File: src/rtl/uart_char_tx.sv
// uart_char_tx: 8N1 UART serializer for a character stream, with optional LF -> CR LF expansion
//   clk        : system clock, rising edge
//   reset      : asynchronous active-high reset
//   char_in    : character byte from upstream
//   char_valid : char_in holds a character to send
//   char_ready : block accepts a character this cycle
//   crlf_en    : expand LF into CR LF, sampled at accept
//   tx         : UART serial line, idle high, registered
//   busy       : a character (one or two frames) is in flight
//   frame_done : one-cycle pulse in the last cycle of each stop bit
module uart_char_tx #(
   parameter int CLK_DIV = 16
) (
   input  logic       clk,
   input  logic       reset,
   input  logic [7:0] char_in,
   input  logic       char_valid,
   output logic       char_ready,
   input  logic       crlf_en,
   output logic       tx,
   output logic       busy,
   output logic       frame_done
);
   localparam int CW = $clog2(CLK_DIV);
   localparam logic [CW-1:0] CNT_MAX = CW'(CLK_DIV - 1);
   typedef enum logic [2:0] {IDLE, START, DATA, STOP, IDLE_INT} state_t;
   state_t        state_q, state_d;
   logic [CW-1:0] cnt_q, cnt_d;
   logic [2:0]    idx_q, idx_d;
   logic [7:0]    shift_q, shift_d;
   logic          lf_pend_q, lf_pend_d;
   logic          tx_q, tx_d;
   logic          bit_end, accept, is_lf;
   assign bit_end    = cnt_q == CNT_MAX;
   assign char_ready = state_q == IDLE && !reset;
   assign accept     = char_valid && char_ready;
   assign is_lf      = crlf_en && char_in == 8'h0A;
   assign busy       = state_q != IDLE;
   assign frame_done = state_q == STOP && bit_end;
   assign tx         = tx_q;
   always_comb begin
      state_d   = state_q;
      idx_d     = idx_q;
      shift_d   = shift_q;
      lf_pend_d = lf_pend_q;
      case (state_q)
         IDLE: if (accept) begin
            state_d   = START;
            shift_d   = is_lf ? 8'h0D : char_in;
            lf_pend_d = is_lf;
            idx_d     = '0;
         end
         START: if (bit_end) state_d = DATA;
         DATA: if (bit_end) begin
            shift_d = shift_q >> 1;
            idx_d   = idx_q + 1'b1;
            if (idx_q == 3'd7) state_d = STOP;
         end
         STOP: if (bit_end) begin
            state_d = lf_pend_q ? IDLE_INT : IDLE;
            if (lf_pend_q) begin
               shift_d   = 8'h0A;
               lf_pend_d = 1'b0;
            end
         end
         IDLE_INT: state_d = START;
         default:  state_d = IDLE;
      endcase
      // counter restarts on every state change so bit timing never drifts
      cnt_d = (state_d != state_q || bit_end || state_q == IDLE) ? '0 : cnt_q + 1'b1;
      // tx is registered from the next-cycle state so the line is glitch-free
      tx_d  = state_d == START ? 1'b0 : state_d == DATA ? shift_d[0] : 1'b1;
   end
   always_ff @(posedge clk or posedge reset) begin
      if (reset) begin
         state_q   <= IDLE;
         cnt_q     <= '0;
         idx_q     <= '0;
         shift_q   <= '0;
         lf_pend_q <= 1'b0;
         tx_q      <= 1'b1;
      end else begin
         state_q   <= state_d;
         cnt_q     <= cnt_d;
         idx_q     <= idx_d;
         shift_q   <= shift_d;
         lf_pend_q <= lf_pend_d;
         tx_q      <= tx_d;
      end
   end
endmodule
File: config.mk
export PLATFORM = asap7
export DESIGN_NAME = uart_char_tx
export DESIGN_NICKNAME = d
export VERILOG_FILES = /design/src/rtl/uart_char_tx.sv
export SDC_FILE = /design/constraint.sdc
export NUM_CORES = 1
export LEC_CHECK = 0
export CORE_UTILIZATION = 56
export CORNER = WC
export CTS_CLUSTER_SIZE = 30
export DETAILED_ROUTE_END_ITERATION = 12
export DONT_BUFFER_PORTS = 1
export PLACE_DENSITY = 0.78
export SLEW_MARGIN = 20
export SYNTH_ARGS = -nofsm -noshare
export SYNTH_HDL_FRONTEND = slang
export SYNTH_SLANG_ARGS = --single-unit
File: constraint.sdc
# times in ps, capacitances in fF
create_clock -name clk -period 436 [get_ports clk]
set_clock_uncertainty 20 [all_clocks]
set_input_delay 21.8 -clock clk [delete_from_list [all_inputs] [get_ports clk]]
set_output_delay 21.8 -clock clk [all_outputs]
set_load 5 [all_outputs]
* Yosys cells after proc, flatten, opt, wreduce, memory -nomap -nowiden
Index checks and enable logic that the tools add are counted.
Cells by class: muxes and demuxes 22, equal/unequal tests 14, reductions and logical operators 15, $add $sub $neg 2
Operators with widths (count):
- 8-bit two-way mux | 5
- 3-bit two-way mux | 8
- 8-bit case mux with 3 select lines | 1
- 3-bit case mux with 5 select lines | 1
- 3-bit by 2-bit equality test with 1-bit output (second input constant) | 3
- 8-bit by 4-bit equality test with 1-bit output (second input constant) | 1
- 2-bit != test (second input constant) | 4
- 3-bit by 1-bit equality test with 1-bit output (second input constant) | 2
- 3-bit equality test (second input constant) | 2
- 3-bit case mux with 2 select lines | 1
- 3-bit AND reduction | 2
- 3-bit nonzero test | 2
- 5-bit AND reduction | 1
- 4-bit by 1-bit adder with 4-bit output (second input constant) | 1
- 4-bit equality test (second input constant) | 1
- 1-bit logical AND | 4
- 1-bit two-way mux | 4
- 4-bit two-way mux | 1
- 2-bit nonzero test | 2
- 3-bit by 1-bit adder with 3-bit output (second input constant) | 1
- 3-bit logical NOT | 1
- 3-bit != test | 1
- 1-bit logical OR | 2
- 1-bit case mux with 2 select lines | 1
- 1-bit logical NOT | 1
Storage, ports and cells: word-level logic and storage cells 60, flip-flop bits (word level) 20

* Logic depth before layout (Yosys ltp)
Gate-level depths: netlist of the first run.
depth in word-level cells 9, mapped depth 8, mapped depth without buffers 5

* Least setup slack after synthesis of the first run
No wires, ideal clock.
path kind reg-to-reg, from register cnt_q[0], to register shift_q[5], slack -11.5 ps, period minus slack after synthesis 447.5 ps, stages on the path, launching flop included 8, buffers on the path 2, arrival 393.5 ps, cell sequence DFFASRHQNx1 > OR4x1 > BUFx6f > OR3x1 > OA21x2 > BUFx6f > NAND2x1 > OA21x2
On the way: cells in the longest elaborated chain, start to end 3
Ends and longest elaborated chain:
- start, declared | line 28 | logic [CW-1:0] cnt_q, cnt_d;
- start signal, assigned | line 84 | cnt_q <= cnt_d;
- 4-bit equality test (*) | line 34 | assign bit_end = cnt_q == CNT_MAX;
- 2-bit != test (no line)
- 5-bit AND reduction (no line) (*)
- end signal, assigned | line 86 | shift_q <= shift_d;
- end, declared | line 30 | logic [7:0] shift_q, shift_d;
Every way passes the cells marked *; elsewhere a longest branch is shown, timed or not. A chain may end at the register's enable or synchronous reset.

* Final worst setup path of the first run
from register cnt_q[3], to register shift_q[6]
The elaborated chain is that of the path after synthesis.

==> metrics.md, run 1 <==
| Metric | Value |
|---|---|
| Fin nets | 197 |
| CP top delay family | simple AND/OR/NAND/NOR gates |
| Most common cell after layout, fill and taps aside | BUFx2 |
| First-pass GRT wire length | 584 microns |
| Antenna Nets Post-Route | 0 |
| Final WL | 364 microns |
| Relative slew margins | 0.5808 |
| CTS tree | done |
| DR WL M3 | 199 microns |
| Antenna Cells | 0 |
| Leakage power | 224.9 nW |
| Worst path required time | 462 ps |
| Share of the synthesized area in the top cell type | 0.4422 |
| Crit path cell chain | OR4x1, BUFx2, OR3x1, NOR2x1, AO21x1, OA21x2 |
| Syn Std Cell Area | 17.15 sq um |
| Critical Path AT | 457 ps |
| Die Width | 7.533 microns |
| Fillers | 120 |
| Most area-consuming cells after synthesis | DFFASRHQNx1, NAND2x1, OR3x1 |
| Final period util | 0.9900 |
| Hold Path Stages | 5 |
| Final Wtd Congestion | 0.4982 |
| Sequential share of the synthesized area | 0.4422 |
| Vias per cell | 6.000 |
| Layout Area Growth over Synthesis | 31.38% |
| R2r endpoint | shift_q[6] |
| Area after DPL | 19.74 sq um |
| Critical path type | flip-flop to flip-flop |
| Slew @ Worst Pin | 134.2 ps |
| H-tree Lvls | 1 |
| Final min period | 431.7 ps |
| Top Ports | 16 |
| Rows | 20 |
| Design area | 22.53 sq um |
| Synth unique cells | 31 |
| Fraction of layout cells with a size suffix above 1 | 0.4185 |
| FF+latch count, synth | 20 |
| Avg Cell Area, Syn | 0.1441 sq um |
| Max Cap Viol | 0 |
| Largest net degree at the start of global routing | 21 |
| R2R cell count | 6 |
| Setup TNS | 0 ps |
| Slew Limit Fails | 0 |
| Core area | 29.45 sq um |
| Status | completed |
| Vias in the first global route | 1,267 |
| Total grt overflow | 0 |
| Clock Sink Count | 20 |
| F_max | 2317 MHz |
| RSZ-0062 raised after global routing | true |
| I/O Buffers | 0 |
| CP peak stage delay | 105 ps |
| Crit path launch type | flip-flop |
| Critical Path Slowest Stage Cell | DFFASRHQNx1 |
| R2R Setup Slk | 4 ps |
| Root Buffer Master | BUFx2 |
| Final setup vio count | 0 |
| Pre-CTS setup slack | 14.36 ps |
| M2 wire length | 107 microns |
| Die extent in y | 7.533 microns |
| Pwr dens | 3661 nW/um^2 |
| WP depth | 6 |
| M4 wire length | 48 microns |
| Setup crit end kind | flip-flop |
| Ys Warns | 1 |
| TritonRoute pass-1 iters | 4 |
| 1st-iter DRT viols | 31 |
| Routed vias | 1,344 |
| Clock buffer depth | 2 |
| Total power | 0.08247 mW |
| Clock Latency Late Sink | 70 ps |
| Initial core utilization | 0.5822 |
| Clock Pin Slew Worst Setup and Hold Paths | 55 ps |
| Worst VDD drop | 0.002067 V |
| Worst min-delay path category | input port to flip-flop |
| Die area | 56.75 sq um |
| Most frequent cells in the layout | BUFx2, DFFASRHQNx1, TIEHIx1, INVx1 |
| Leading area contributor after synthesis | DFFASRHQNx1 |
| DR DRC count | 0 |
| Post-Route Utilization | 0.7649 |
| Critical path fanouts, max | 5 |
| Placed Cells incl. Taps | 189 |
| Worst Setup EP | shift_q[6] |
| WP buf/inv | 1 |
| CTS Buf Count | 3 |
| Final hold slack | 5.743 ps |
| Final setup margin | 4.348 ps |
| Layout Cells excl Fill | 224 |
| R2R Path Start | cnt_q[3] |
| Post-Synthesis Cells | 119 |
| Wirelength per Cell | 1.625 microns |
| Post-DP HPWL | 249.6 microns |
| Crit path launch | cnt_q[3] |
| GRT Util Overall | 0.08166 |
| Final hold vios | 0 |
[worst reg2reg max path, stage delays in order (launching register included)]
cell and delay (ps):
DFFASRHQNx1 105, OR4x1 77, BUFx2 47, OR3x1 78
NOR2x1 24, AO21x1 28, OA21x2 31
[cell usage after synthesis]
cell / count
AND2x2: 5
AND3x1: 4
AND5x1: 2
AO21x1: 3
AO221x2: 1
AO32x1: 2
AOI21x1: 3
AOI22x1: 1
BUFx2: 3
BUFx3: 2
BUFx4f: 1
BUFx6f: 2
DFFASRHQNx1: 20
INVx1: 18
NAND2x1: 10
NAND3x1: 1
NAND3x2: 2
NOR2x1: 6
OA211x2: 1
OA21x2: 7
OA31x2: 1
OAI21x1: 3
OAI22x1: 2
OR3x1: 10
OR4x1: 2
OR4x2: 1
OR5x1: 1
OR5x2: 1
TIEHIx1: 1
XNOR2x2: 2
XOR2x2: 1
[cell type report]
| class | count | area (sq um) | share of cell area |
|---|---|---|---|
| multi-input combinational | 72 | 7.990 | 0.3547 |
| inverter | 18 | 0.7873 | 0.03495 |
| tie | 20 | 0.8748 | 0.03883 |
| clock buffer | 4 | 0.3937 | 0.01748 |
| sequential | 20 | 7.582 | 0.3366 |
| timing repair buffer | 50 | 3.732 | 0.1657 |
| tap | 40 | 1.166 | 0.05178 |
[worst min path at each step]
stage	slack, ps	from	to
after floorplan	28	char_in[3]	shift_q[3]
after global placement	16	char_valid	shift_q[7]
after detailed placement	16	char_valid	shift_q[7]
after CTS	3	char_in[4]	shift_q[4]
after global routing	3	char_in[4]	shift_q[4]
final	6	char_in[5]	shift_q[5]
[registers in the layout, indices dropped and copies added (netlist names)]
signal     count
lf_pend_q      1
cnt_q          4
idx_q          3
state_q        3
tx             1
shift_q        8
[power breakdown]
part | leakage, nW | switching (mW) | total [mW] | internal (mW)
sequential | 43.1 | 0.00215 | 0.0344 | 0.0322
combinational | 176 | 0.0124 | 0.0235 | 0.0109
clock | 6.13 | 0.0130 | 0.0245 | 0.0116
total | 225 | 0.0275 | 0.0825 | 0.0547
[what timing repair did]
item / in CTS / in global routing
pin swaps: 2 / 2
gates cloned: 0 / 0
setup buffers: 1 / 4
endpoints found under the setup margin: 1 / 5
gates resized for setup: 3 / 1
hold buffers: 26 / 0
endpoints found under the hold margin: 30 / 0
[metal layers]
metal  GRT usage  share of wire  up-vias
M1             -              -      507
M2        0.1615           0.29      717
M3        0.1842           0.55      109
M4       0.02876           0.13       11
M5       0.02203          0.022        0
M6             0              0        0
M7             0              0        -
[kinds of logic (layout without fill, tap and decap cells)]
| group | after synthesis | count (layout) | share of synthesized area |
|---|---|---|---|
| AOI/OAI and AO/OA | 24 | 24 | 0.1658 |
| xor gates and xnor gates | 3 | 3 | 0.02806 |
| buffers and inverters | 26 | 72 | 0.09269 |
| DFF | 20 | 20 | 0.4422 |
| other | 1 | 20 | 0.002551 |
| and+or+nand+nor | 45 | 45 | 0.2687 |
(Power assumes the default switching activity.)
==> run 2, diff against run 1 <==
- ABC_AREA: default -> 1
- CAP_MARGIN: default -> 30
==> metrics.md, run 2 <==
| Metric | Value |
|---|---|
| Clock Pin Slew Worst Setup and Hold Paths | 58 ps (was 55 ps) |
| Post-Synthesis Cells | 138 (was 119) |
| Slew @ Worst Pin | 145.1 ps (was 134.2 ps) |
| Leakage power | 268.8 nW (was 224.9 nW) |
| Cell Int Power | 0.03545 mW (was 0.05473 mW) |
| Hold Path Stages | 5 (unchanged) |
| Critical Path Slowest Stage Cell | DFFASRHQNx1 (unchanged) |
| Critical Path AT | 449 ps (was 457 ps) |
| Max FFs per register | 8 (unchanged) |
| Largest net degree at the start of global routing | 21 (unchanged) |
| Post-synth top cells | INVx1, NAND2x1, DFFASRHQNx1 (was DFFASRHQNx1, INVx1, NAND2x1, OR3x1, OA21x2) |
| Core area | 30.62 sq um (was 29.45 sq um) |
| Routed vias | 1,417 (was 1,344) |
| First-pass GRT wire length | 570 microns (was 584 microns) |
| TritonRoute pass-1 iters | 2 (was 4) |
| Crit path launch | state_q[0] (was cnt_q[3]) |
| Total power | 0.05392 mW (was 0.08247 mW) |
| Critical path fanouts, max | 5 (unchanged) |
| Worst Hold Launch | char_in[6] (was char_in[5]) |
| Regs by FF count | shift_q: 8 flops, cnt_q: 4 flops (unchanged) |
| Placed Cells incl. Taps | 202 (was 189) |
| I/O Buffers | 0 (unchanged) |
| DR DRC count | 0 (unchanged) |
| Layout Cells excl Fill | 241 (was 224) |
| Clock Sink Count | 20 (unchanged) |
| Clock buffer depth | 2 (unchanged) |
| Wirelength per Cell | 1.477 microns (was 1.625 microns) |
| Avg Cell Area, Syn | 0.1334 sq um (was 0.1441 sq um) |
| Most common cell after layout, fill and taps aside | BUFx2 (unchanged) |
| Worst min-delay path category | input port to flip-flop (unchanged) |
| Main flop type after synthesis | DFFASRHQNx1 (unchanged) |
| Clock power frac | 0.380 (was 0.298) |
| Top Ports | 16 (unchanged) |
| Die Width | 7.734 microns (was 7.533 microns) |
| R2R cell count | 6 (unchanged) |
| Antenna Cells | 0 (unchanged) |
| R2R Path Start | state_q[0] (was cnt_q[3]) |
| Status | completed (unchanged) |
| WP buf/inv | 2 (was 1) |
| Vias per cell | 5.880 (was 6.000) |
| Switching portion of total power | 0.3376 (was 0.3336) |
| Power share of the combinational group | 0.132 (was 0.285) |
| Setup TNS | 0 ps (unchanged) |
| Sequential share of power | 0.488 (was 0.418) |
| Critical path type | flip-flop to flip-flop (unchanged) |
| Total grt overflow | 0 (unchanged) |
| Final hold slack | 5.070 ps (was 5.743 ps) |
| Crit path cell chain | AND2x4, AND4x1, BUFx2, AOI221x1, BUFx2, OAI21x1 (was OR4x1, BUFx2, OR3x1, NOR2x1, AO21x1, OA21x2) |
| Setup crit end kind | flip-flop (unchanged) |
| CP top delay family | simple AND/OR/NAND/NOR gates (unchanged) |
| Leading area contributor after synthesis | DFFASRHQNx1 (unchanged) |
| CTS tree | done (unchanged) |
| Net Switching | 0.01820 mW (was 0.02751 mW) |
| Final Wtd Congestion | 0.5062 (was 0.4982) |
| Crit path launch type | flip-flop (unchanged) |
| Clock Latency Late Sink | 71 ps (was 70 ps) |
| Rows | 20 (unchanged) |
| Final hold vios | 0 (unchanged) |
| GRT Util Overall | 0.07487 (was 0.08166) |
| Syn Std Cell Area | 18.42 sq um (was 17.15 sq um) |
| Final min period | 426.4 ps (was 431.7 ps) |
| Layout Area Growth over Synthesis | 28.90% (was 31.38%) |
| Final period util | 0.9781 (was 0.9900) |
| Antenna Nets Post-Route | 0 (unchanged) |
| Initial core utilization | 0.6014 (was 0.5822) |
| Root Buffer Master | BUFx2 (unchanged) |
| Ys async rst share | 1.000 (unchanged) |
| Synth unique cells | 28 (was 31) |
| Post-DP HPWL | 232.4 microns (was 249.6 microns) |
| 1st-iter DRT viols | 25 (was 31) |
| Crit path top cell by count | BUFx2 |
| Sequential share of the synthesized area | 0.4117 (was 0.4422) |
| WP depth | 6 (unchanged) |
| CTS Buf Count | 3 (unchanged) |
| Most area-consuming cells after synthesis | DFFASRHQNx1, NAND2x1, INVx1 (was DFFASRHQNx1, NAND2x1, OR3x1) |
| Relative slew margins | 0.5464 (was 0.5808) |
| Die extent in y | 7.734 microns (was 7.533 microns) |
| Die area | 59.81 sq um (was 56.75 sq um) |
| Max Cap Viol | 0 (unchanged) |
| Worst path required time | 459 ps (was 462 ps) |
| Share of the synthesized area in the top cell type | 0.4117 (was 0.4422) |
| FF+latch count, synth | 20 (unchanged) |
| Most frequent cell after synthesis | INVx1 (was DFFASRHQNx1) |
| Fraction of layout cells with a size suffix above 1 | 0.3234 (was 0.4185) |
| Most frequent cells in the layout | BUFx2, INVx1, NAND2x1, DFFASRHQNx1, TIEHIx1 (was BUFx2, DFFASRHQNx1, TIEHIx1, INVx1) |
| RSZ-0062 raised after global routing | false (was true) |
| Final WL | 356 microns (was 364 microns) |
| F_max | 2345 MHz (was 2317 MHz) |
| Fillers | 142 (was 120) |
| Ys Warns | 1 (unchanged) |
| Slew Limit Fails | 0 (unchanged) |
| H-tree Lvls | 1 (unchanged) |
| Reg with most FFs | shift_q (unchanged) |
| Pwr dens | 2272 nW/um^2 (was 3661 nW/um^2) |
| Fin nets | 214 (was 197) |
| Worst VDD drop | 0.002176 V (was 0.002067 V) |
| Final setup vio count | 0 (unchanged) |
| Vias in the first global route | 1,284 (was 1,267) |
| CP peak stage delay | 118 ps (was 105 ps) |
-- run 2: cell count changes after synthesis, moves of 4 or more --
cell	previous run	this run
NAND2x1	10	21
AOI22x1	1	5
AOI21x1	3	9
OR3x1	10	2
NOR2x1	6	10
AO21x1	3	8
INVx1	18	29
-- run 2: repair_timing --
action,CTS,global route
endpoints found under the hold margin,34,0
resized for setup,0,1
hold buffers,33,0
setup buffers,0,2
setup endpoints to repair,0,6
-- run 2: power groups by stage --
stage | Clock, mW | Combinational, mW | Sequential (mW)
global placement | 0 | 0.00337 | 0.0272
detailed placement | 0 | 0.00341 | 0.0272
finish | 0.0205 | 0.00711 | 0.0263
CTS | 0.0205 | 0.00682 | 0.0263
floorplan | 0 | 0.00302 | 0.0273
global route | 0.0218 | 0.00742 | 0.0263
-- run 2: worst paths after layout --
check                        endpoint  slack [ps]
min reg2reg                shift_q[3]          63
max reg2reg                shift_q[3]          10
max                        shift_q[3]          10
min in group asynchronous  state_q[1]          15
max in group asynchronous          tx         296
min                        shift_q[6]           5
-- run 2: final cells by class --
type	count	area, sq um	share of cell area
Multi-Input combinational cell	85	9.360	0.3943
Sequential cell	20	7.582	0.3194
Timing Repair Buffer	41	3.062	0.1290
Inverter	31	1.400	0.05897
Tap cell	40	1.166	0.04914
Tie cell	20	0.8748	0.03686
Clock buffer	3	0.2187	0.009214
Clock inverter	1	0.07290	0.003071
-- run 2: worst register-to-register path, stage by stage (launching register included) --
cell and delay (ps):
DFFASRHQNx1 118, AND2x4 49, AND4x1 76, BUFx2 59, AOI221x1 26, BUFx2 39
OAI21x1 11
-- run 2: layer usage --
metal  share of wire  vias to the layer above  wire length (microns)  GRT usage
M7                 0                        -                      0          0
M6                 0                        0                      0          0
M5             0.025                        0                      9    0.02074
M4             0.087                       14                     31    0.01962
M3              0.54                       83                    194     0.1645
M2              0.33                      781                    119     0.1581
M1                 -                      539                      -          -
-- run 2: per-stage QoR --
step	setup WS, ps	util	cell area [sq um]
final	9.553	0.7752	23.74
after global routing	2.789	0.7752	23.74
after CTS	11.20	0.7662	23.46
after detailed placement	14.86	0.6781	20.76
after global placement	24.48	0.6781	20.76
after floorplan	30.03	-	19.25
-- run 2: kinds of logic after synthesis --
group,synth area share
AO/OA/AOI/OAI,0.2067
flip-flops,0.4117
XOR/XNOR,0.008709
AND/OR/NAND/NOR,0.2898
other,0.002375
buffers and inverters,0.08076
